This run uses the IHP SG13G2 PDK with a modified .lib file. The gates' delay, capacitance and power values were changed, so the results differ from those of the original IHP SG13G2. The other PDK files (.lef, .gds, wire RC) are unchanged.

File: src/rtl/a_format_decoder_pkg.sv
// Shared constants and types for the PowerPC A-form decoder.
// Instruction bit k (big-endian, bit 0 = MSB) lives at vector index 31-k.
package a_format_decoder_pkg;

  localparam int ADDR_W    = 64;
  localparam int INST_W    = 32;
  localparam int PID_W     = 20;
  localparam int TID_W     = 16;
  localparam int MAJ_ID_W  = 64;
  localparam int MIN_ID_W  = 7;
  localparam int OPCODE_W  = 12;
  localparam int PRIM_OP_W = 6;
  localparam int REG_W     = 5;
  localparam int RW_W      = 2;
  localparam int FU_W      = 3;
  localparam int FMT_W     = 26;
  localparam int BODY_W    = 21;

  localparam logic [FU_W-1:0] FX_UNIT_ID = 3'd0;
  localparam logic [FU_W-1:0] FP_UNIT_ID = 3'd1;

  localparam logic [RW_W-1:0] REG_NONE  = 2'b00;
  localparam logic [RW_W-1:0] REG_READ  = 2'b10;
  localparam logic [RW_W-1:0] REG_WRITE = 2'b01;

  localparam logic [FMT_W-1:0] FMT_A = 26'd2;

  localparam logic [PRIM_OP_W-1:0] OP_31 = 6'd31;
  localparam logic [PRIM_OP_W-1:0] OP_59 = 6'd59;
  localparam logic [PRIM_OP_W-1:0] OP_63 = 6'd63;

  localparam logic [REG_W-1:0] XO_ISEL    = 5'd15;
  localparam logic [REG_W-1:0] XO_FDIV    = 5'd18;
  localparam logic [REG_W-1:0] XO_FSUB    = 5'd20;
  localparam logic [REG_W-1:0] XO_FADD    = 5'd21;
  localparam logic [REG_W-1:0] XO_FSQRT   = 5'd22;
  localparam logic [REG_W-1:0] XO_FSEL    = 5'd23;
  localparam logic [REG_W-1:0] XO_FRE     = 5'd24;
  localparam logic [REG_W-1:0] XO_FMUL    = 5'd25;
  localparam logic [REG_W-1:0] XO_FRSQRTE = 5'd26;
  localparam logic [REG_W-1:0] XO_FMSUB   = 5'd28;
  localparam logic [REG_W-1:0] XO_FMADD   = 5'd29;
  localparam logic [REG_W-1:0] XO_FNMSUB  = 5'd30;
  localparam logic [REG_W-1:0] XO_FNMADD  = 5'd31;

  // is_reg[3] belongs to op1, is_reg[0] to op4
  typedef struct packed {
    logic            valid;
    logic [FU_W-1:0] unit;
    logic [RW_W-1:0] rw1;
    logic [RW_W-1:0] rw2;
    logic [RW_W-1:0] rw3;
    logic [RW_W-1:0] rw4;
    logic [3:0]      is_reg;
  } xo_info_t;

endpackage

File: src/rtl/a_format_decoder_if.sv
// Decoder bus: instruction-in side plus registered decode-out side.
interface a_format_decoder_if;
  import a_format_decoder_pkg::*;

  logic                 enable_i;
  logic                 stall_i;
  logic [FMT_W-1:0]     instFormat_i;
  logic [PRIM_OP_W-1:0] instructionOpcode_i;
  logic [INST_W-1:0]    instruction_i;
  logic [ADDR_W-1:0]    instructionAddress_i;
  logic                 is64Bit_i;
  logic [PID_W-1:0]     instructionPid_i;
  logic [TID_W-1:0]     instructionTid_i;
  logic [MAJ_ID_W-1:0]  instructionMajId_i;

  logic                 enable_o;
  logic [OPCODE_W-1:0]  opcode_o;
  logic [FU_W-1:0]      functionalUnitType_o;
  logic [ADDR_W-1:0]    instructionAddress_o;
  logic                 is64Bit_o;
  logic [PID_W-1:0]     instPid_o;
  logic [TID_W-1:0]     instTid_o;
  logic [MAJ_ID_W-1:0]  instMajId_o;
  logic [MIN_ID_W-1:0]  instMinId_o;
  logic [RW_W-1:0]      op1rw_o;
  logic [RW_W-1:0]      op2rw_o;
  logic [RW_W-1:0]      op3rw_o;
  logic [RW_W-1:0]      op4rw_o;
  logic                 op1IsReg_o;
  logic                 op2IsReg_o;
  logic                 op3IsReg_o;
  logic                 op4IsReg_o;
  logic [BODY_W-1:0]    instructionBody_o;

  modport slave (
    input  enable_i, stall_i, instFormat_i, instructionOpcode_i, instruction_i,
           instructionAddress_i, is64Bit_i, instructionPid_i, instructionTid_i,
           instructionMajId_i,
    output enable_o, opcode_o, functionalUnitType_o, instructionAddress_o, is64Bit_o,
           instPid_o, instTid_o, instMajId_o, instMinId_o, op1rw_o, op2rw_o, op3rw_o,
           op4rw_o, op1IsReg_o, op2IsReg_o, op3IsReg_o, op4IsReg_o, instructionBody_o
  );

  modport master (
    output enable_i, stall_i, instFormat_i, instructionOpcode_i, instruction_i,
           instructionAddress_i, is64Bit_i, instructionPid_i, instructionTid_i,
           instructionMajId_i,
    input  enable_o, opcode_o, functionalUnitType_o, instructionAddress_o, is64Bit_o,
           instPid_o, instTid_o, instMajId_o, instMinId_o, op1rw_o, op2rw_o, op3rw_o,
           op4rw_o, op1IsReg_o, op2IsReg_o, op3IsReg_o, op4IsReg_o, instructionBody_o
  );

endinterface

File: src/rtl/a_form_xo_lookup.sv
// Combinational {primary opcode, XO} -> {valid, unit, operand usage} table.
// FP entries (opcodes 59/63) exist only when AFORMAT_FP_EN is defined.
module a_form_xo_lookup
  import a_format_decoder_pkg::*;
(
  input  logic [PRIM_OP_W-1:0] i_prim_op,
  input  logic [REG_W-1:0]     i_xo,
  output xo_info_t             o_info
);

`ifdef AFORMAT_FP_EN
  logic       w_fp_valid;
  logic [3:0] w_fp_use;

  // op1 (FRT) is always written; the mask says which of FRA/FRB/FRC are read
  always_comb begin
    w_fp_valid = 1'b1;
    w_fp_use   = 4'b0000;
    case (i_xo)
      XO_FDIV, XO_FSUB, XO_FADD:      w_fp_use = 4'b1110;
      XO_FSQRT, XO_FRE, XO_FRSQRTE:   w_fp_use = 4'b1010;
      XO_FMUL:                        w_fp_use = 4'b1101;
      XO_FMSUB, XO_FMADD,
      XO_FNMSUB, XO_FNMADD:           w_fp_use = 4'b1111;
      XO_FSEL: begin
        w_fp_use   = 4'b1111;
        w_fp_valid = (i_prim_op == OP_63);
      end
      default:                        w_fp_valid = 1'b0;
    endcase
  end
`endif

  always_comb begin
    o_info = '0;
    if (i_prim_op == OP_31 && i_xo == XO_ISEL) begin
      o_info.valid  = 1'b1;
      o_info.unit   = FX_UNIT_ID;
      o_info.rw1    = REG_WRITE;
      o_info.rw2    = REG_READ;
      o_info.rw3    = REG_READ;
      // BC names a CR bit, so it is read but is not a GPR
      o_info.rw4    = REG_READ;
      o_info.is_reg = 4'b1110;
`ifdef AFORMAT_FP_EN
    end else if ((i_prim_op == OP_59 || i_prim_op == OP_63) && w_fp_valid) begin
      o_info.valid  = 1'b1;
      o_info.unit   = FP_UNIT_ID;
      o_info.rw1    = REG_WRITE;
      o_info.rw2    = w_fp_use[2] ? REG_READ : REG_NONE;
      o_info.rw3    = w_fp_use[1] ? REG_READ : REG_NONE;
      o_info.rw4    = w_fp_use[0] ? REG_READ : REG_NONE;
      o_info.is_reg = w_fp_use;
`endif
    end
  end

endmodule

File: src/rtl/a_format_decoder.sv
// A-form decode stage: one register stage behind the XO lookup table.
// Build with AFORMAT_FP_EN defined to decode the FP A-form instructions too.
module a_format_decoder
  import a_format_decoder_pkg::*;
(
  input  logic                clock_i,
  input  logic                reset_i,
  a_format_decoder_if.slave   dec_if
);

  logic [REG_W-1:0]    w_xo;
  xo_info_t            w_info;

  logic                r_enable;
  logic [OPCODE_W-1:0] r_opcode;
  logic [FU_W-1:0]     r_unit;
  logic [RW_W-1:0]     r_rw1, r_rw2, r_rw3, r_rw4;
  logic [3:0]          r_is_reg;
  logic [BODY_W-1:0]   r_body;
  logic [ADDR_W-1:0]   r_addr;
  logic                r_is64;
  logic [PID_W-1:0]    r_pid;
  logic [TID_W-1:0]    r_tid;
  logic [MAJ_ID_W-1:0] r_maj_id;

  // Big-endian bits 26..30 map to indices 5..1
  assign w_xo = dec_if.instruction_i[5:1];

  a_form_xo_lookup u_lookup (
    .i_prim_op (dec_if.instructionOpcode_i),
    .i_xo      (w_xo),
    .o_info    (w_info)
  );

  always_ff @(posedge clock_i or negedge reset_i) begin
    if (!reset_i) begin
      r_enable <= 1'b0;
      r_opcode <= '0;
      r_unit   <= '0;
      r_rw1    <= '0;
      r_rw2    <= '0;
      r_rw3    <= '0;
      r_rw4    <= '0;
      r_is_reg <= '0;
      r_body   <= '0;
      r_addr   <= '0;
      r_is64   <= 1'b0;
      r_pid    <= '0;
      r_tid    <= '0;
      r_maj_id <= '0;
    end else if (!dec_if.stall_i) begin
      r_enable <= dec_if.enable_i && (dec_if.instFormat_i == FMT_A) && w_info.valid;
      r_opcode <= {dec_if.instructionOpcode_i, w_xo, 1'b0};
      r_unit   <= w_info.unit;
      r_rw1    <= w_info.rw1;
      r_rw2    <= w_info.rw2;
      r_rw3    <= w_info.rw3;
      r_rw4    <= w_info.rw4;
      r_is_reg <= w_info.is_reg;
      // Bits 6..25 (operand fields) followed by Rc
      r_body   <= {dec_if.instruction_i[25:6], dec_if.instruction_i[0]};
      r_addr   <= dec_if.instructionAddress_i;
      r_is64   <= dec_if.is64Bit_i;
      r_pid    <= dec_if.instructionPid_i;
      r_tid    <= dec_if.instructionTid_i;
      r_maj_id <= dec_if.instructionMajId_i;
    end
  end

  assign dec_if.enable_o             = r_enable;
  assign dec_if.opcode_o             = r_opcode;
  assign dec_if.functionalUnitType_o = r_unit;
  assign dec_if.op1rw_o              = r_rw1;
  assign dec_if.op2rw_o              = r_rw2;
  assign dec_if.op3rw_o              = r_rw3;
  assign dec_if.op4rw_o              = r_rw4;
  assign dec_if.op1IsReg_o           = r_is_reg[3];
  assign dec_if.op2IsReg_o           = r_is_reg[2];
  assign dec_if.op3IsReg_o           = r_is_reg[1];
  assign dec_if.op4IsReg_o           = r_is_reg[0];
  assign dec_if.instructionBody_o    = r_body;
  assign dec_if.instructionAddress_o = r_addr;
  assign dec_if.is64Bit_o            = r_is64;
  assign dec_if.instPid_o            = r_pid;
  assign dec_if.instTid_o            = r_tid;
  assign dec_if.instMajId_o          = r_maj_id;
  assign dec_if.instMinId_o          = '0;

endmodule

File: src/flat_wrapper.sv
// flat-port wrapper written by rule: the top's interface ports become plain ports
module a_format_decoder_flat import a_format_decoder_pkg::*;
  (clock_i, reset_i, dec_if_enable_i, dec_if_stall_i, dec_if_instFormat_i, dec_if_instructionOpcode_i, dec_if_instruction_i, dec_if_instructionAddress_i, dec_if_is64Bit_i, dec_if_instructionPid_i, dec_if_instructionTid_i, dec_if_instructionMajId_i, dec_if_enable_o, dec_if_opcode_o, dec_if_functionalUnitType_o, dec_if_instructionAddress_o, dec_if_is64Bit_o, dec_if_instPid_o, dec_if_instTid_o, dec_if_instMajId_o, dec_if_instMinId_o, dec_if_op1rw_o, dec_if_op2rw_o, dec_if_op3rw_o, dec_if_op4rw_o, dec_if_op1IsReg_o, dec_if_op2IsReg_o, dec_if_op3IsReg_o, dec_if_op4IsReg_o, dec_if_instructionBody_o);
  a_format_decoder_if dec_if_i ();
  input  logic clock_i;
  input  logic reset_i;
  input wire logic [$bits(dec_if_i.enable_i)-1:0] dec_if_enable_i;
  input wire logic [$bits(dec_if_i.stall_i)-1:0] dec_if_stall_i;
  input wire logic [$bits(dec_if_i.instFormat_i)-1:0] dec_if_instFormat_i;
  input wire logic [$bits(dec_if_i.instructionOpcode_i)-1:0] dec_if_instructionOpcode_i;
  input wire logic [$bits(dec_if_i.instruction_i)-1:0] dec_if_instruction_i;
  input wire logic [$bits(dec_if_i.instructionAddress_i)-1:0] dec_if_instructionAddress_i;
  input wire logic [$bits(dec_if_i.is64Bit_i)-1:0] dec_if_is64Bit_i;
  input wire logic [$bits(dec_if_i.instructionPid_i)-1:0] dec_if_instructionPid_i;
  input wire logic [$bits(dec_if_i.instructionTid_i)-1:0] dec_if_instructionTid_i;
  input wire logic [$bits(dec_if_i.instructionMajId_i)-1:0] dec_if_instructionMajId_i;
  output wire logic [$bits(dec_if_i.enable_o)-1:0] dec_if_enable_o;
  output wire logic [$bits(dec_if_i.opcode_o)-1:0] dec_if_opcode_o;
  output wire logic [$bits(dec_if_i.functionalUnitType_o)-1:0] dec_if_functionalUnitType_o;
  output wire logic [$bits(dec_if_i.instructionAddress_o)-1:0] dec_if_instructionAddress_o;
  output wire logic [$bits(dec_if_i.is64Bit_o)-1:0] dec_if_is64Bit_o;
  output wire logic [$bits(dec_if_i.instPid_o)-1:0] dec_if_instPid_o;
  output wire logic [$bits(dec_if_i.instTid_o)-1:0] dec_if_instTid_o;
  output wire logic [$bits(dec_if_i.instMajId_o)-1:0] dec_if_instMajId_o;
  output wire logic [$bits(dec_if_i.instMinId_o)-1:0] dec_if_instMinId_o;
  output wire logic [$bits(dec_if_i.op1rw_o)-1:0] dec_if_op1rw_o;
  output wire logic [$bits(dec_if_i.op2rw_o)-1:0] dec_if_op2rw_o;
  output wire logic [$bits(dec_if_i.op3rw_o)-1:0] dec_if_op3rw_o;
  output wire logic [$bits(dec_if_i.op4rw_o)-1:0] dec_if_op4rw_o;
  output wire logic [$bits(dec_if_i.op1IsReg_o)-1:0] dec_if_op1IsReg_o;
  output wire logic [$bits(dec_if_i.op2IsReg_o)-1:0] dec_if_op2IsReg_o;
  output wire logic [$bits(dec_if_i.op3IsReg_o)-1:0] dec_if_op3IsReg_o;
  output wire logic [$bits(dec_if_i.op4IsReg_o)-1:0] dec_if_op4IsReg_o;
  output wire logic [$bits(dec_if_i.instructionBody_o)-1:0] dec_if_instructionBody_o;
  assign dec_if_i.enable_i = dec_if_enable_i;
  assign dec_if_i.stall_i = dec_if_stall_i;
  assign dec_if_i.instFormat_i = dec_if_instFormat_i;
  assign dec_if_i.instructionOpcode_i = dec_if_instructionOpcode_i;
  assign dec_if_i.instruction_i = dec_if_instruction_i;
  assign dec_if_i.instructionAddress_i = dec_if_instructionAddress_i;
  assign dec_if_i.is64Bit_i = dec_if_is64Bit_i;
  assign dec_if_i.instructionPid_i = dec_if_instructionPid_i;
  assign dec_if_i.instructionTid_i = dec_if_instructionTid_i;
  assign dec_if_i.instructionMajId_i = dec_if_instructionMajId_i;
  assign dec_if_enable_o = dec_if_i.enable_o;
  assign dec_if_opcode_o = dec_if_i.opcode_o;
  assign dec_if_functionalUnitType_o = dec_if_i.functionalUnitType_o;
  assign dec_if_instructionAddress_o = dec_if_i.instructionAddress_o;
  assign dec_if_is64Bit_o = dec_if_i.is64Bit_o;
  assign dec_if_instPid_o = dec_if_i.instPid_o;
  assign dec_if_instTid_o = dec_if_i.instTid_o;
  assign dec_if_instMajId_o = dec_if_i.instMajId_o;
  assign dec_if_instMinId_o = dec_if_i.instMinId_o;
  assign dec_if_op1rw_o = dec_if_i.op1rw_o;
  assign dec_if_op2rw_o = dec_if_i.op2rw_o;
  assign dec_if_op3rw_o = dec_if_i.op3rw_o;
  assign dec_if_op4rw_o = dec_if_i.op4rw_o;
  assign dec_if_op1IsReg_o = dec_if_i.op1IsReg_o;
  assign dec_if_op2IsReg_o = dec_if_i.op2IsReg_o;
  assign dec_if_op3IsReg_o = dec_if_i.op3IsReg_o;
  assign dec_if_op4IsReg_o = dec_if_i.op4IsReg_o;
  assign dec_if_instructionBody_o = dec_if_i.instructionBody_o;
  a_format_decoder u_core (.clock_i(clock_i), .reset_i(reset_i), .dec_if(dec_if_i));
endmodule
File: config.mk
export PLATFORM = ihp-sg13g2
export DESIGN_NAME = a_format_decoder_flat
export DESIGN_NICKNAME = d
export VERILOG_FILES = /design/src/rtl/a_format_decoder_pkg.sv /design/src/rtl/a_format_decoder_if.sv /design/src/rtl/a_form_xo_lookup.sv /design/src/rtl/a_format_decoder.sv /design/src/flat_wrapper.sv
export SDC_FILE = /design/constraint.sdc
export NUM_CORES = 1
export LEC_CHECK = 0
export ABC_AREA = 1
export BUFFER_PORTS_ARGS = -buffer_cell sg13g2_buf_1
export CAP_MARGIN = 0
export CORE_MARGIN = 20
export CORE_UTILIZATION = 47
export DETAILED_ROUTE_END_ITERATION = 10
export LIB_FILES = /design/modified/sg13g2_stdcell_typ_1p20V_25C.lib
export PLACE_DENSITY = 0.82
export SLEW_MARGIN = 20
export SYNTH_ARGS = -nofsm -noshare
export SYNTH_HDL_FRONTEND = slang
export SYNTH_SLANG_ARGS = --single-unit
File: constraint.sdc
create_clock -name clock_i -period 2.78 [get_ports clock_i]
set_clock_uncertainty 0.1 [all_clocks]
set_input_delay 0.278 -clock clock_i [delete_from_list [all_inputs] [get_ports clock_i]]
set_output_delay 0.278 -clock clock_i [all_outputs]
set_load 0.02 [all_outputs]
File: ihp-sg13g2_excerpts/config.mk
# Excerpt of ihp-sg13g2/config.mk
# The design's config.mk overrides what is set with ?=.
export DONT_USE_CELLS += \
sg13g2_lgcp_1 \
sg13g2_sighold \
sg13g2_slgcp_1 \
sg13g2_dfrbp_2
export IO_PLACER_V ?= Metal2
export IO_PLACER_H ?= Metal3
export MIN_ROUTING_LAYER    ?= Metal2
export MAX_ROUTING_LAYER    ?= Metal5
File: ihp-sg13g2_excerpts/tech.lef
# Excerpt of ihp-sg13g2/lef/sg13g2_tech.lef
LAYER Metal1
  TYPE ROUTING ;
  DIRECTION HORIZONTAL ;
  PITCH 0.42 ;
  WIDTH 0.16 ;
END Metal1
LAYER Metal2
  TYPE ROUTING ;
  DIRECTION VERTICAL ;
  PITCH 0.48 ;
  WIDTH 0.20 ;
END Metal2
LAYER Metal3
  TYPE ROUTING ;
  DIRECTION HORIZONTAL ;
  PITCH 0.42 ;
  WIDTH 0.20 ;
END Metal3
LAYER Metal4
  TYPE ROUTING ;
  DIRECTION VERTICAL ;
  PITCH 0.48 ;
  WIDTH 0.20 ;
END Metal4
LAYER Metal5
  TYPE ROUTING ;
  DIRECTION HORIZONTAL ;
  PITCH 0.42 ;
  WIDTH 0.20 ;
END Metal5
# Excerpt of ihp-sg13g2/lef/sg13g2_stdcell.lef
SITE CoreSite
  CLASS CORE ;
  SIZE 0.48 BY 3.78 ;
END CoreSite
File: ihp-sg13g2_excerpts/setRC.tcl
# Excerpt of ihp-sg13g2/setRC.tcl
# kohm/um and pF/um, for estimates until the routed wires are extracted.
set_layer_rc -layer Metal2 -resistance 2.53519E-03 -capacitance 1.69121E-04
set_layer_rc -layer Metal3 -resistance 1.54329E-03 -capacitance 1.82832E-04
set_layer_rc -layer Metal4 -resistance 6.31424E-04 -capacitance 1.66454E-04
set_layer_rc -layer Metal5 -resistance 6.84051E-04 -capacitance 8.57431E-05
set_wire_rc -signal -resistance 2.07259E-03 -capacitance 1.73072E-04
set_wire_rc -clock -resistance 2.48603E-03 -capacitance 1.44812E-04
File: ihp-sg13g2_excerpts/modified/cells.lib
/* modified .lib (not the original values) */
/* An excerpt, not the whole library; the values are the modified ones that the flow read. It holds,
   for a selection of cell families, the type with the most instances after synthesis of the first
   run. Some cells of the worst setup path after layout of the first run are included. Delay tables
   are given for some arcs of that path, cut to the rows and columns near its slews and loads. The
   other tables are samples, cut to their first index points. Everything else is left out. */
/* /design/modified/sg13g2_stdcell_typ_1p20V_25C.lib (modified) */
library (sg13g2_stdcell_typ_1p20V_25C) {
  delay_model : table_lookup;
  capacitive_load_unit (1,pf);
  leakage_power_unit : "1pW";
  time_unit : "1ns";
  voltage_unit : "1V";
  input_threshold_pct_fall : 50;
  input_threshold_pct_rise : 50;
  nom_voltage : 1.2;
  output_threshold_pct_fall : 50;
  output_threshold_pct_rise : 50;
  slew_lower_threshold_pct_fall : 20;
  slew_lower_threshold_pct_rise : 20;
  slew_upper_threshold_pct_fall : 80;
  slew_upper_threshold_pct_rise : 80;
  power_lut_template (POWER_7x7ds1) {
    variable_1 : input_transition_time;
    variable_2 : total_output_net_capacitance;
  }
  lu_table_template (TIMING_DELAY_7x7ds1) {
    variable_1 : input_net_transition;
    variable_2 : total_output_net_capacitance;
  }
  power_lut_template (passive_POWER_7x1ds1) {
    variable_1 : input_transition_time;
  }
  cell (sg13g2_a21o_1) {
    area : 12.7008;
    cell_leakage_power : 109.224;
    pin (X) {
      direction : "output";
      function : "((A1*A2)+B1)";
      timing () {
        related_pin : "A1";
        timing_sense : positive_unate;
        timing_type : combinational;
        cell_rise (TIMING_DELAY_7x7ds1) {
          index_1 ("0.0186, 0.0966, 0.174");
          index_2 ("0.001, 0.0234");
          values ( \
            "0.0880379, 0.165091", \
            "0.127141, 0.20433", \
            "0.154853, 0.233267" \
          );
        }
      }
    }
    pin (A1) {
      direction : "input";
      capacitance : 0.00293499;
      rise_capacitance : 0.00292678;
      fall_capacitance : 0.00294321;
    }
    pin (A2) {
      direction : "input";
      capacitance : 0.00303193;
      rise_capacitance : 0.0030795;
      fall_capacitance : 0.00298434;
    }
    pin (B1) {
      direction : "input";
      capacitance : 0.00284216;
      rise_capacitance : 0.00291164;
      fall_capacitance : 0.00277269;
    }
  }
  cell (sg13g2_buf_1) {
    area : 7.2576;
    cell_leakage_power : 94.8726;
    pin (X) {
      direction : "output";
      function : "A";
      timing () {
        related_pin : "A";
        timing_sense : positive_unate;
        timing_type : combinational;
        cell_fall (TIMING_DELAY_7x7ds1) {
          index_1 ("0.0186, 0.0966");
          index_2 ("0.001, 0.0234");
          values ( \
            "0.0885331, 0.181257", \
            "0.143609, 0.238788" \
          );
        }
      }
      internal_power () {
        related_pin : "A";
        rise_power (POWER_7x7ds1) {
          index_1 ("0.0186, 0.0966");
          index_2 ("0.001, 0.0234, 0.039");
          values ( \
            "0.00674302, 0.00722682, 0.00721439", \
            "0.0064228, 0.00681935, 0.00690997" \
          );
        }
      }
    }
    pin (A) {
      direction : "input";
      capacitance : 0.00217285;
      rise_capacitance : 0.00220102;
      fall_capacitance : 0.00214469;
    }
  }
  cell (sg13g2_dfrbpq_1) {
    area : 48.9888;
    cell_leakage_power : 342.046;
    pin (Q) {
      direction : "output";
      function : "IQ";
      timing () {
        related_pin : "CLK";
        timing_sense : non_unate;
        timing_type : rising_edge;
        cell_rise (TIMING_DELAY_7x7ds1) {
          index_1 ("0.0186, 0.0966");
          index_2 ("0.001, 0.0234, 0.039");
          values ( \
            "0.19539, 0.276945, 0.33109", \
            "0.242354, 0.324627, 0.378918" \
          );
        }
      }
    }
    pin (CLK) {
      direction : "input";
      capacitance : 0.00271429;
      rise_capacitance : 0.00290996;
      fall_capacitance : 0.002486;
      internal_power () {
        rise_power (passive_POWER_7x1ds1) {
          index_1 ("0.0186, 0.0966, 0.174");
          values ( \
            "0.00784323, 0.00756895, 0.0075877" \
          );
        }
      }
    }
    pin (D) {
      direction : "input";
      capacitance : 0.00139123;
      rise_capacitance : 0.00138134;
      fall_capacitance : 0.00140113;
    }
    pin (RESET_B) {
      direction : "input";
      capacitance : 0.00498493;
      rise_capacitance : 0.00499466;
      fall_capacitance : 0.00497681;
    }
    ff (IQ,IQN) {
      clear : "RESET_B'";
      clocked_on : "CLK";
      next_state : "D";
    }
  }
  cell (sg13g2_dlygate4sd3_1) {
    area : 16.3296;
    pin (X) {
      direction : "output";
      function : "A";
      timing () {
        related_pin : "A";
        timing_sense : positive_unate;
        timing_type : combinational;
        cell_rise (TIMING_DELAY_7x7ds1) {
          index_1 ("0.0186, 0.0966");
          index_2 ("0.001, 0.0234");
          values ( \
            "0.579686, 0.710564", \
            "0.647924, 0.778866" \
          );
        }
        cell_fall (TIMING_DELAY_7x7ds1) {
          index_1 ("0.0186, 0.0966");
          index_2 ("0.001, 0.0234");
          values ( \
            "0.603002, 0.734247", \
            "0.675486, 0.806691" \
          );
        }
      }
    }
    pin (A) {
      direction : "input";
      capacitance : 0.00144168;
      rise_capacitance : 0.00142383;
      fall_capacitance : 0.00145954;
    }
  }
  cell (sg13g2_inv_1) {
    area : 5.4432;
    cell_leakage_power : 39.062;
    pin (Y) {
      direction : "output";
      function : "!(A)";
      timing () {
        related_pin : "A";
        timing_sense : negative_unate;
        timing_type : combinational;
        cell_rise (TIMING_DELAY_7x7ds1) {
          index_1 ("0.0186, 0.0966");
          index_2 ("0.001, 0.0234");
          values ( \
            "0.0310527, 0.128194", \
            "0.0601484, 0.192342" \
          );
        }
      }
    }
    pin (A) {
      direction : "input";
      capacitance : 0.0028101;
      rise_capacitance : 0.00286082;
      fall_capacitance : 0.0027594;
    }
  }
  cell (sg13g2_mux2_1) {
    area : 18.144;
    cell_leakage_power : 201.998;
    pin (X) {
      direction : "output";
      function : "(!S*A0)+(S*A1)";
      timing () {
        related_pin : "A0";
        timing_sense : positive_unate;
        timing_type : combinational;
        cell_rise (TIMING_DELAY_7x7ds1) {
          index_1 ("0.0186, 0.0966, 0.174");
          index_2 ("0.001, 0.0234, 0.039");
          values ( \
            "0.129863, 0.245946, 0.318912", \
            "0.188239, 0.304869, 0.377993", \
            "0.227963, 0.346061, 0.41942" \
          );
        }
      }
      internal_power () {
        related_pin : "S";
        rise_power (POWER_7x7ds1) {
          index_1 ("0.0186, 0.0966, 0.174");
          index_2 ("0.001, 0.0234");
          values ( \
            "0.00626297, 0.00652559", \
            "0.00619995, 0.00644924", \
            "0.00617842, 0.00637886" \
          );
        }
      }
    }
    pin (A0) {
      direction : "input";
      capacitance : 0.00322544;
      rise_capacitance : 0.00327469;
      fall_capacitance : 0.00317617;
    }
    pin (A1) {
      direction : "input";
      capacitance : 0.00334615;
      rise_capacitance : 0.0033952;
      fall_capacitance : 0.00329709;
    }
    pin (S) {
      direction : "input";
      capacitance : 0.00585836;
      rise_capacitance : 0.00591204;
      fall_capacitance : 0.00580467;
    }
  }
  cell (sg13g2_nand2_1) {
    area : 7.2576;
    cell_leakage_power : 44.6851;
    pin (Y) {
      direction : "output";
      function : "!(A*B)";
      timing () {
        related_pin : "A";
        timing_sense : negative_unate;
        timing_type : combinational;
        cell_rise (TIMING_DELAY_7x7ds1) {
          index_1 ("0.0186, 0.0966, 0.174");
          index_2 ("0.001, 0.0234");
          values ( \
            "0.0270344, 0.103364", \
            "0.0520097, 0.15412", \
            "0.0644734, 0.194337" \
          );
        }
        cell_fall (TIMING_DELAY_7x7ds1) {
          index_1 ("0.0186, 0.0966, 0.174");
          index_2 ("0.001, 0.0234");
          values ( \
            "0.0358777, 0.147729", \
            "0.0629881, 0.197063", \
            "0.0782695, 0.239426" \
          );
        }
      }
    }
    pin (A) {
      direction : "input";
      capacitance : 0.00395372;
      rise_capacitance : 0.00401087;
      fall_capacitance : 0.00389658;
    }
    pin (B) {
      direction : "input";
      capacitance : 0.00408002;
      rise_capacitance : 0.00424156;
      fall_capacitance : 0.00391847;
    }
  }
  cell (sg13g2_nor2_1) {
    area : 7.2576;
    cell_leakage_power : 50.5833;
    pin (Y) {
      direction : "output";
      function : "!(A+B)";
      timing () {
        related_pin : "A";
        timing_sense : negative_unate;
        timing_type : combinational;
        cell_rise (TIMING_DELAY_7x7ds1) {
          index_1 ("0.0186, 0.0966");
          index_2 ("0.001, 0.0234");
          values ( \
            "0.0448843, 0.185021", \
            "0.0702033, 0.218323" \
          );
        }
      }
      timing () {
        related_pin : "B";
        timing_sense : negative_unate;
        timing_type : combinational;
        cell_rise (TIMING_DELAY_7x7ds1) {
          index_1 ("0.0186, 0.0966");
          index_2 ("0.001, 0.0234");
          values ( \
            "0.0379248, 0.179636", \
            "0.0624006, 0.217411" \
          );
        }
      }
    }
    pin (A) {
      direction : "input";
      capacitance : 0.00370963;
      rise_capacitance : 0.00367486;
      fall_capacitance : 0.0037444;
    }
    pin (B) {
      direction : "input";
      capacitance : 0.00356125;
      rise_capacitance : 0.00365118;
      fall_capacitance : 0.00347131;
    }
  }
  cell (sg13g2_o21ai_1) {
    area : 9.072;
    cell_leakage_power : 53.1888;
    pin (Y) {
      direction : "output";
      function : "!((A1+A2)*B1)";
      timing () {
        related_pin : "A1";
        timing_sense : negative_unate;
        timing_type : combinational;
        cell_rise (TIMING_DELAY_7x7ds1) {
          index_1 ("0.0186, 0.0966");
          index_2 ("0.001, 0.0234");
          values ( \
            "0.0888992, 0.297424", \
            "0.126813, 0.340523" \
          );
        }
      }
    }
    pin (A1) {
      direction : "input";
      capacitance : 0.00350641;
      rise_capacitance : 0.00360275;
      fall_capacitance : 0.00341008;
    }
    pin (A2) {
      direction : "input";
      capacitance : 0.00347422;
      rise_capacitance : 0.00366864;
      fall_capacitance : 0.00327981;
    }
    pin (B1) {
      direction : "input";
      capacitance : 0.00333802;
      rise_capacitance : 0.0034316;
      fall_capacitance : 0.00324443;
    }
  }
  cell (sg13g2_tielo) {
    area : 7.2576;
    cell_leakage_power : 27.1886;
    pin (L_LO) {
      direction : "output";
      function : "0";
    }
  }
}
The following results are with the modified .lib, not the original.
# The excerpt's cells in the synthesized netlist of the first run
[synth_cells_by_type] cell_type="dfrbpq_1" count=199 total_area_um2=9748.8
[synth_cells_by_type] cell_type="mux2_1" count=193 total_area_um2=3501.8
[synth_cells_by_type] cell_type="buf_1" count=22 total_area_um2=159.7
[synth_cells_by_type] cell_type="nor2_1" count=19 total_area_um2=137.9
[synth_cells_by_type] cell_type="nand2_1" count=15 total_area_um2=108.9
[synth_cells_by_type] cell_type="inv_1" count=5 total_area_um2=27.2
[synth_cells_by_type] cell_type="o21ai_1" count=3 total_area_um2=27.2
[synth_cells_by_type] cell_type="a21o_1" count=1 total_area_um2=12.7
[synth_cells_by_type] cell_type="tielo" count=1 total_area_um2=7.3
[synth_cells_by_type] cell_type="other types (8)" count=30 total_area_um2=1012.4
[synth_cells_by_type] cell_type="total" count=488 total_area_um2=14743.8

# Worst setup path after layout of the first run, arc by arc
# Extracted parasitics: loads include the wires, and delays are computed at the effective capacitance, not at the whole load.
[layout_launch] path_kind="in2reg" port_arrival_ns=0.2780
[layout_arcs] cell_type="dlygate4sd3_1" pins="A -> X" edges="fall -> fall" input_wire_delay_ns=0.0001 in_slew_ns=0.0002 load_cap_pF=0.0036 cell_delay_ns=0.6009 t_out_ns=0.8790
[layout_arcs] cell_type="buf_1" pins="A -> X" edges="fall -> fall" input_wire_delay_ns=0.0000 in_slew_ns=0.0646 load_cap_pF=0.0067 cell_delay_ns=0.1451 t_out_ns=1.0242
[layout_arcs] cell_type="nor2_1" pins="A -> Y" edges="fall -> rise" input_wire_delay_ns=0.0001 in_slew_ns=0.0525 load_cap_pF=0.0057 cell_delay_ns=0.0860 t_out_ns=1.1102
[layout_arcs] cell_type="dlygate4sd3_1" pins="A -> X" edges="rise -> rise" input_wire_delay_ns=0.0001 in_slew_ns=0.0766 load_cap_pF=0.0060 cell_delay_ns=0.6599 t_out_ns=1.7702
[layout_arcs] cell_type="nand2_1" pins="A -> Y" edges="rise -> fall" input_wire_delay_ns=0.0001 in_slew_ns=0.0758 load_cap_pF=0.0072 cell_delay_ns=0.0911 t_out_ns=1.8614
[layout_arcs] cell_type="dlygate4sd3_1" pins="A -> X" edges="fall -> fall" input_wire_delay_ns=0.0001 in_slew_ns=0.0712 load_cap_pF=0.0090 cell_delay_ns=0.6986 t_out_ns=2.5601
[layout_arcs] cell_type="nor2_1" pins="B -> Y" edges="fall -> rise" input_wire_delay_ns=0.0002 in_slew_ns=0.0907 load_cap_pF=0.0102 cell_delay_ns=0.1237 t_out_ns=2.6840
[layout_arcs] cell_type="nand2_1" pins="A -> Y" edges="rise -> fall" input_wire_delay_ns=0.0002 in_slew_ns=0.1156 load_cap_pF=0.0050 cell_delay_ns=0.0916 t_out_ns=2.7758
[layout_arcs] cell_type="nor2_1" pins="A -> Y" edges="fall -> rise" input_wire_delay_ns=0.0000 in_slew_ns=0.0660 load_cap_pF=0.0070 cell_delay_ns=0.0989 t_out_ns=2.8747
[layout_arcs] cell_type="nand2_1" pins="A -> Y" edges="rise -> fall" input_wire_delay_ns=0.0001 in_slew_ns=0.0871 load_cap_pF=0.0050 cell_delay_ns=0.0834 t_out_ns=2.9582
[layout_arcs] cell_type="nand2_1" pins="A -> Y" edges="fall -> rise" input_wire_delay_ns=0.0000 in_slew_ns=0.0608 load_cap_pF=0.0059 cell_delay_ns=0.0604 t_out_ns=3.0186
[layout_path_end] t_arrival_ns=3.0187 t_required_ns=3.1974 slack_ns=0.1787

The following results are with the modified .lib, not the original.
==> results summary, run 1 <==
The flow ran to the end, but the final reports show violations. The checks that failed: fanout limit. The max-fanout violation count is 1. The highest ir drop seen on vdd came out at 0.00535 V. The average detailed-routed wire length per instance came out at 38.4 µm. The worst path in the final design needs a cycle of 2.60 ns, including I/O delays and setup.

In the global route stage, Metal4 resource usage came out at 1.20%. The via-per-instance ratio came out at 5.84. The vias after detailed routing came out at 7244. The arrival time of the worst setup path is 3.02 ns.

The cell sitting at the root of the clock tree is a buf_8. For this design the static power due to leakage is 471 nW. Buffers inserted to repair hold after CTS numbered 208. The tap cell instance count came out at 0. The fmax came out at 0.384 GHz. The count of pins over their slew limit is 0. Counting flops and latches in the post-synthesis netlist gives 199. The count of input and output buffers is 431. 0 antenna diodes ended up in the layout. In the layout the commonest cells are 482 x buf_1, 212 x dlygate4sd3_1, 199 x dfrbpq_1.

The worst path required time came out at 3.20 ns. The proportion of layout cells with a drive suffix above 1 is 6.53%. The setup-violating endpoint count in the final report came out at 0. The largest fanout on the critical path came out at 1.

The largest stage delay on the critical path is 0.70 ns. The cell type of the slowest stage on the worst timing path is dlygate4sd3_1. The worst setup path is of the in -> reg kind. The transition time of the tightest slew-check pin is 0.442 ns. The path type of the worst min-delay path is in -> reg. The final net count is 1468. The first TritonRoute pass finished after 6 iterations. The aggregate negative setup slack is 0 ns. The count of endpoints failing hold in the final timing report came out at 0. The max-cap violation count is 0.

The residual antenna-violating net count after detailed routing is 0. The clock transition at the register clock pins on the worst setup and hold paths after CTS came out at 0.05 ns. The library cell used most frequently in the layout, excluding fill and tap cells, is buf_1. The die outline width is 217 µm. The post-synthesis cell area is 0.0147 mm². The total wire length after detailed routing is 47600 µm. STA classifies the critical path endpoint as a flop. The insertion delay of the later-clocked pin in the worst-skew pair came out at 0.67 ns. The cell that appears most often on the critical path is nand2_1. The worst-case hold slack came out at 0.0514 ns.

The longest clock path from root to sink contains 3 buffers. Setup repair after global routing left no endpoint under its margin. The number of warnings issued by yosys is 1. The final weighted congestion in routability-driven placement is 0.671. The number of global-route vias before repair came out at 7544. The clock tree from TritonCTS is built. The unique cell type count in the Yosys netlist is 17. The full die area came out at 0.0471 mm². The clock net sink count came out at 199. Entering global routing, the biggest net connects 17 pins.

STA classifies the critical path startpoint as an input port. The layer flagged by global routing as most heavily used is Metal2. For this run, global-route usage on Metal2 was measured as 33.0%. Summed over all layers, the global routing overflow is 0.

The fraction of the cycle the final worst path needs came out at 93.6%. The gate count after technology mapping came out at 488. The placement row count is 46. The power density of the placed cells came out at 305 mW/mm².

The critical path's top delay family is buffers and inverters. The vertical die dimension is 217 µm. The Metal3 layer usage reported by global route is 19.3%. For this block, the initial DRC count from the detailed router was 482.

For this run, the total global-route usage over all layers was measured as 13.0%. In the routed design, unresolved DRC markers number 0. Post-CTS timing repair inserted 0 buffers for setup. The initial antenna violation count came out at 0.

The placeable core region came out at 0.0307 mm². The post-cts repair resize count came out at 0. The area growth from synthesis to final layout is 53.9%. The total CTS buffers is 49.

The number of top-level pins is 454. The first global-routing pass estimated 67000 µm of wire. The critical path goes through dlygate4sd3_1 -> buf_1 -> nor2_1 -> dlygate4sd3_1 -> nand2_1 -> dlygate4sd3_1 -> nor2_1 -> nand2_1 -> nor2_1 -> nand2_1 -> nand2_1. The initial utilization of the core area, before any placement, comes to 48.0%.

Measured against its own limit, the worst slew margin works out to 82.4%. After legalization and detailed placement, the total HPWL measured 29900 µm. The sum of buffers and inverters on the critical path came out at 4. After synthesis, the mean cell area works out to 30.2 µm².

CTS built an H-tree with a depth of 5. The share of synthesized area occupied by flip-flops and latches is 66.1%.
-- stage by stage --
| step | setup slack (ns) | util (%) | cells | instance area, µm² | power [W] |
|---|---|---|---|---|---|
| 2_1_floorplan | 1.55 | - | 503 | 14900 | 0.00343 |
| 3_3_place_gp | 0.641 | 57.5 | 971 | 17700 | 0.00375 |
| 3_5_place_dp | 0.539 | 57.6 | 972 | 17700 | 0.00377 |
| 4_1_cts | 0.449 | 73.6 | 1236 | 22600 | 0.00684 |
| 5_1_grt | 0.144 | 73.9 | 1240 | 22700 | 0.00713 |
| 6_report | 0.179 | 73.9 | 1240 | 22700 | 0.00691 |
-- report_power, final --
| group | switching [W] | internal (W) |
|---|---|---|
| combinational | 0.000494 | 0.000491 |
| clock | 0.000863 | 0.00204 |
| sequential | 0.000111 | 0.00291 |
| total | 0.00147 | 0.00544 |
-- logic make-up after synthesis --
logic type | count (synthesis) | share of synthesized area (%)
flip-flops | 199 | 66.1
multiplexers | 193 | 23.8
buffers and inverters | 50 | 7.69
AND/OR/NAND/NOR | 40 | 2.06
AO/OA/AOI/OAI | 5 | 0.332
other | 1 | 0.0492
-- final cells by class --
class                      instances  area (µm²)
sequential                       199        9750
fill                            1076        8030
timing repair buffer             726        7400
multi-input combinational        238        3850
clock buffer                      49        1500
tie                               16         116
clock inverter                     7        38.1
inverter                           5        27.2
-- worst min-delay path, cell delays in order --
cell      delay, ns
buf_1          0.09
nor2_1         0.06
nand2b_1       0.06
nor2_1         0.06
nand2_1        0.06
nor2_1         0.05
nand2_1        0.05
nand2_1        0.07
-- path summary, 6_finish.rpt --
check / from / end / slack (ns) / cells after the start
hold / removal: dec_if_instFormat_i[25] / u_core.dec_if.enable_o$_DFFE_PN0N_ / 0.05 / 8
max in group asynchronous: reset_i / u_core.dec_if.instructionAddress_o[61]$_DFFE_PN0N_ / 1.34 / 5
min in group asynchronous: reset_i / u_core.dec_if.instructionAddress_o[42]$_DFFE_PN0N_ / 0.12 / 1
setup reg to reg: u_core.dec_if.opcode_o[2]$_DFFE_PN0N_ / u_core.dec_if.opcode_o[2]$_DFFE_PN0N_ / 1.96 / 2
hold reg to reg: u_core.dec_if.opcode_o[9]$_DFFE_PN0N_ / u_core.dec_if.opcode_o[9]$_DFFE_PN0N_ / 0.30 / 2
setup / recovery: dec_if_instFormat_i[2] / u_core.dec_if.enable_o$_DFFE_PN0N_ / 0.18 / 11
-- cell usage after synthesis --
library cell	instances	area share, %
buf_16	19	5.8
a21oi_1	1	0.062
buf_8	3	0.48
nor3_1	1	0.062
inv_1	5	0.18
buf_1	22	1.1
nor2_1	19	0.94
o21ai_1	3	0.18
nor2b_1	1	0.062
nand2b_1	3	0.18
nand2_1	15	0.74
buf_4	1	0.098
a21o_1	1	0.086
nand4_1	1	0.074
tielo	1	0.049
mux2_1	193	24
dfrbpq_1	199	66
-- routing by layer --
| metal | part of all wire [%] | routed length, µm |
|---|---|---|
| Metal5 | 0.029 | 14 |
| Metal4 | 6.1 | 2920 |
| Metal3 | 42 | 20100 |
| Metal2 | 52 | 24600 |
Power figures use the tool's default switching activity.
==> inputs of run 2 (changes only) <==
--- a/config.mk
+++ b/config.mk
@@ -12,7 +12,7 @@
 export CORE_UTILIZATION = 47
 export DETAILED_ROUTE_END_ITERATION = 10
 export LIB_FILES = /design/modified/sg13g2_stdcell_typ_1p20V_25C.lib
-export PLACE_DENSITY = 0.82
+export PLACE_DENSITY = 0.89
 export SLEW_MARGIN = 20
 export SYNTH_ARGS = -nofsm -noshare
 export SYNTH_HDL_FRONTEND = slang
The following results are with the modified .lib, not the original.
==> run 2 against run 1 <==
Effect of this change:
- the flow still finishes with violations (fanout limit)
- critical path type unchanged
- worst setup slack got worse by 0.14 ns
- largest cell class unchanged
- non-clock buffer count fell by 5
- worst hold slack improved by 0.0024 ns
==> results summary, run 2 (synthesized netlist as in run 1, its figures left out) <==
The largest fanout on the critical path was 1 (unchanged). The amount of wire on Metal3 after detailed routing is 20100 µm (about the same). The number of detailed-route iterations in the first pass is 4 (was 6).

The number of global-route vias before repair came out at 7563 (was 7544). The hold buffer count at cts came out at 206 (was 208). The H-tree depth reported by CTS is 5 (unchanged). The fmax is 0.365 GHz (was 0.384 GHz). The die outline width is 217 µm (unchanged). The share of power burned in the clock network is 42.2% (was 42.0%). The final critical-path required period is 2.74 ns (was 2.60 ns).

The worst-case hold slack is 0.0538 ns (was 0.0514 ns). The number of violations reported at the end of detailed-routing iteration 0 is 416 (was 482). The worst path required time came out at 3.19 ns (was 3.20 ns).

The total wire length after detailed routing came out at 47900 µm (was 47600 µm). The max-cap violation count was 0 (unchanged). The maximum clock insertion buffer count came out at 3 (unchanged). The total leakage power came out at 473 nW (was 471 nW).

The via-per-instance ratio came out at 5.78 (was 5.84). The most common cell after layout, fill and taps aside was buf_1 (unchanged). The total grt overflow came out at 0 (unchanged). The vias after detailed routing came to 7134 (was 7244). The critical path launch point type was an input port (unchanged). The antenna cell count came out at 0 (unchanged). The clock tree from TritonCTS is built (unchanged). The path type of the worst min-delay path is in -> reg (unchanged).

The total CTS buffers is 49 (unchanged). The initial antenna violation count is 0 (unchanged). The setup slack of the most critical reg-to-reg path came out at 1.96 ns (about the same).

The placeable core region came out at 0.0307 mm² (unchanged). The power density of the placed cells came out at 307 mW/mm² (was 305 mW/mm²). The first-pass GRT wire length is 67800 µm (was 67000 µm). The power share of the sequential group was 43.7% (about the same).

The area growth from synthesis to final layout came out at 52.7% (was 53.9%). The placement row count was 46 (unchanged). The clock net sink count came out at 199 (unchanged). The clock transition at the register clock pins on the worst setup and hold paths after CTS came out at 0.05 ns (about the same). The average detailed-routed wire length per instance came to 38.8 µm (was 38.4 µm). The aggregate negative setup slack is 0 ns (unchanged). The insertion delay of the later-clocked pin in the worst-skew pair is 0.66 ns (was 0.67 ns). The count of endpoints failing hold in the final timing report is 0 (unchanged). The net switching share of the total power came out at 21.5% (was 21.3%). The residual antenna-violating net count after detailed routing was 0 (unchanged). The largest net degree at the start of global routing is 17 (unchanged). The full die area was 0.0471 mm² (unchanged).

The setup-violating endpoint count in the final report came out at 0 (unchanged). The proportion of layout cells with a drive suffix above 1 came to 5.26% (was 6.53%). Leading cell types in the layout, fill and taps excluded: 495 x buf_1, 210 x dlygate4sd3_1, 199 x dfrbpq_1 (was 482 x buf_1, 212 x dlygate4sd3_1, 199 x dfrbpq_1). The detailed placement HPWL came out at 29900 µm (about the same). The tightest slew margin relative to the limit came out at 81.0% (was 82.4%). The wire length on Metal2 is 25000 µm (was 24600 µm). The cell-internal power is 0.00543 W (was 0.00544 W). The number of remaining DRC errors came to 0 (unchanged). The root buffer cell is buf_8 (unchanged). The vertical die dimension is 217 µm (unchanged). The effective utilization at floorplan came out at 48.0% (unchanged). The power share of the combinational group came to 14.1% (was 14.3%). The count of input and output buffers came out at 431 (unchanged). The final weighted congestion in routability-driven placement came out at 0.655 (was 0.671). The highest ir drop seen on vdd came out at 0.00362 V (was 0.00535 V). The transition time of the tightest slew-check pin is 0.475 ns (was 0.442 ns). The classification of the worst setup path was in -> reg (unchanged). The count of pins over their slew limit is 0 (unchanged). The arrival time of the worst setup path is 3.16 ns (was 3.02 ns). The post-cts repair resize count came out at 0 (unchanged). The number of top-level pins is 454 (unchanged).

Setup repair after global routing missed its margin: no (unchanged). The critical path endpoint category is a flop (unchanged). The number of buffers added for setup after CTS came to 0 (unchanged). The net switching component of the power is 0.00148 W (was 0.00147 W). The overall routing resource usage is 13.1% (was 13.0%). The sum of Metal4 wire segment lengths after detailed routing came out at 2790 µm (was 2920 µm). Violated checks: fanout limit (unchanged). The highest metal layer with signal wires is Metal5 (unchanged). The tap cell instance count is 0 (unchanged). Outcome: finished with violations (unchanged). The max-fanout violation count is 1 (unchanged). The fraction of the cycle the final worst path needs is 98.7% (was 93.6%).

The final net count came out at 1463 (was 1468).
-- run 2: cell types whose count changed in the layout (fill, tap and decap cells not counted), sizes merged --
cell / change
dlygate4sd3: -2
buf: -3
-- run 2: power groups by stage --
stage	sequential (W)	clock [W]	combinational [W]
5_1_grt	0.00304	0.00305	0.00103
2_1_floorplan	0.00318	0	0.000250
4_1_cts	0.00301	0.00289	0.000932
6_report	0.00302	0.00292	0.000976
3_5_place_dp	0.00304	0	0.000723
3_3_place_gp	0.00303	0	0.000706
-- run 2: critical path, cell delays in order --
cell and delay (ns):
dlygate4sd3_1 0.63, buf_1 0.17, nor2_1 0.08, dlygate4sd3_1 0.66
nand2_1 0.11, dlygate4sd3_1 0.74, nor2_1 0.13, nand2_1 0.10
nor2_1 0.11, nand2_1 0.09, nand2_1 0.06
-- run 2: final timing paths --
check                                                                   startpoint                                            endpoint  cells past startpoint
worst max-delay path                                        dec_if_instFormat_i[9]                  u_core.dec_if.enable_o$_DFFE_PN0N_                     11
worst min-delay path                                       dec_if_instFormat_i[22]                  u_core.dec_if.enable_o$_DFFE_PN0N_                      7
worst max register to register  u_core.dec_if.instructionAddress_o[22]$_DFFE_PN0N_  u_core.dec_if.instructionAddress_o[22]$_DFFE_PN0N_                      1
worst min register to register               u_core.dec_if.opcode_o[7]$_DFFE_PN0N_               u_core.dec_if.opcode_o[7]$_DFFE_PN0N_                      2
max in group asynchronous                                                  reset_i     u_core.dec_if.instructionBody_o[16]$_DFFE_PN0N_                      4
min in group asynchronous                                                  reset_i     u_core.dec_if.instructionBody_o[14]$_DFFE_PN0N_                      2
-- run 2: area by class of cell --
| cell class | instances | area, µm² |
|---|---|---|
| Fill cell | 1048 | 8200 |
| Clock buffer | 49 | 1500 |
| Multi-Input combinational cell | 238 | 3850 |
| Inverter | 5 | 27.2 |
| Tie cell | 16 | 116 |
| Sequential cell | 199 | 9750 |
| Clock inverter | 7 | 38.1 |
| Timing Repair Buffer | 721 | 7220 |
-- run 2: layer usage --
layer	vias up	track usage [%]
Metal2	3519	33.1
Metal4	2	1.63
Metal3	298	19.3
Metal5	-	0
Metal1	3315	-
-- run 2: through the flow --
stage                     power, W  setup WS (ns)  area [µm²]  std cells  utilization [%]
after floorplan            0.00343           1.55       14900        503                -
final                      0.00692         0.0367       22500       1235             73.3
after detailed placement   0.00376          0.461       17500        969             57.1
after global placement     0.00374          0.531       17500        969             57.1
after global routing       0.00711         0.0271       22500       1235             73.3
after CTS                  0.00683          0.432       22400       1231             73.1
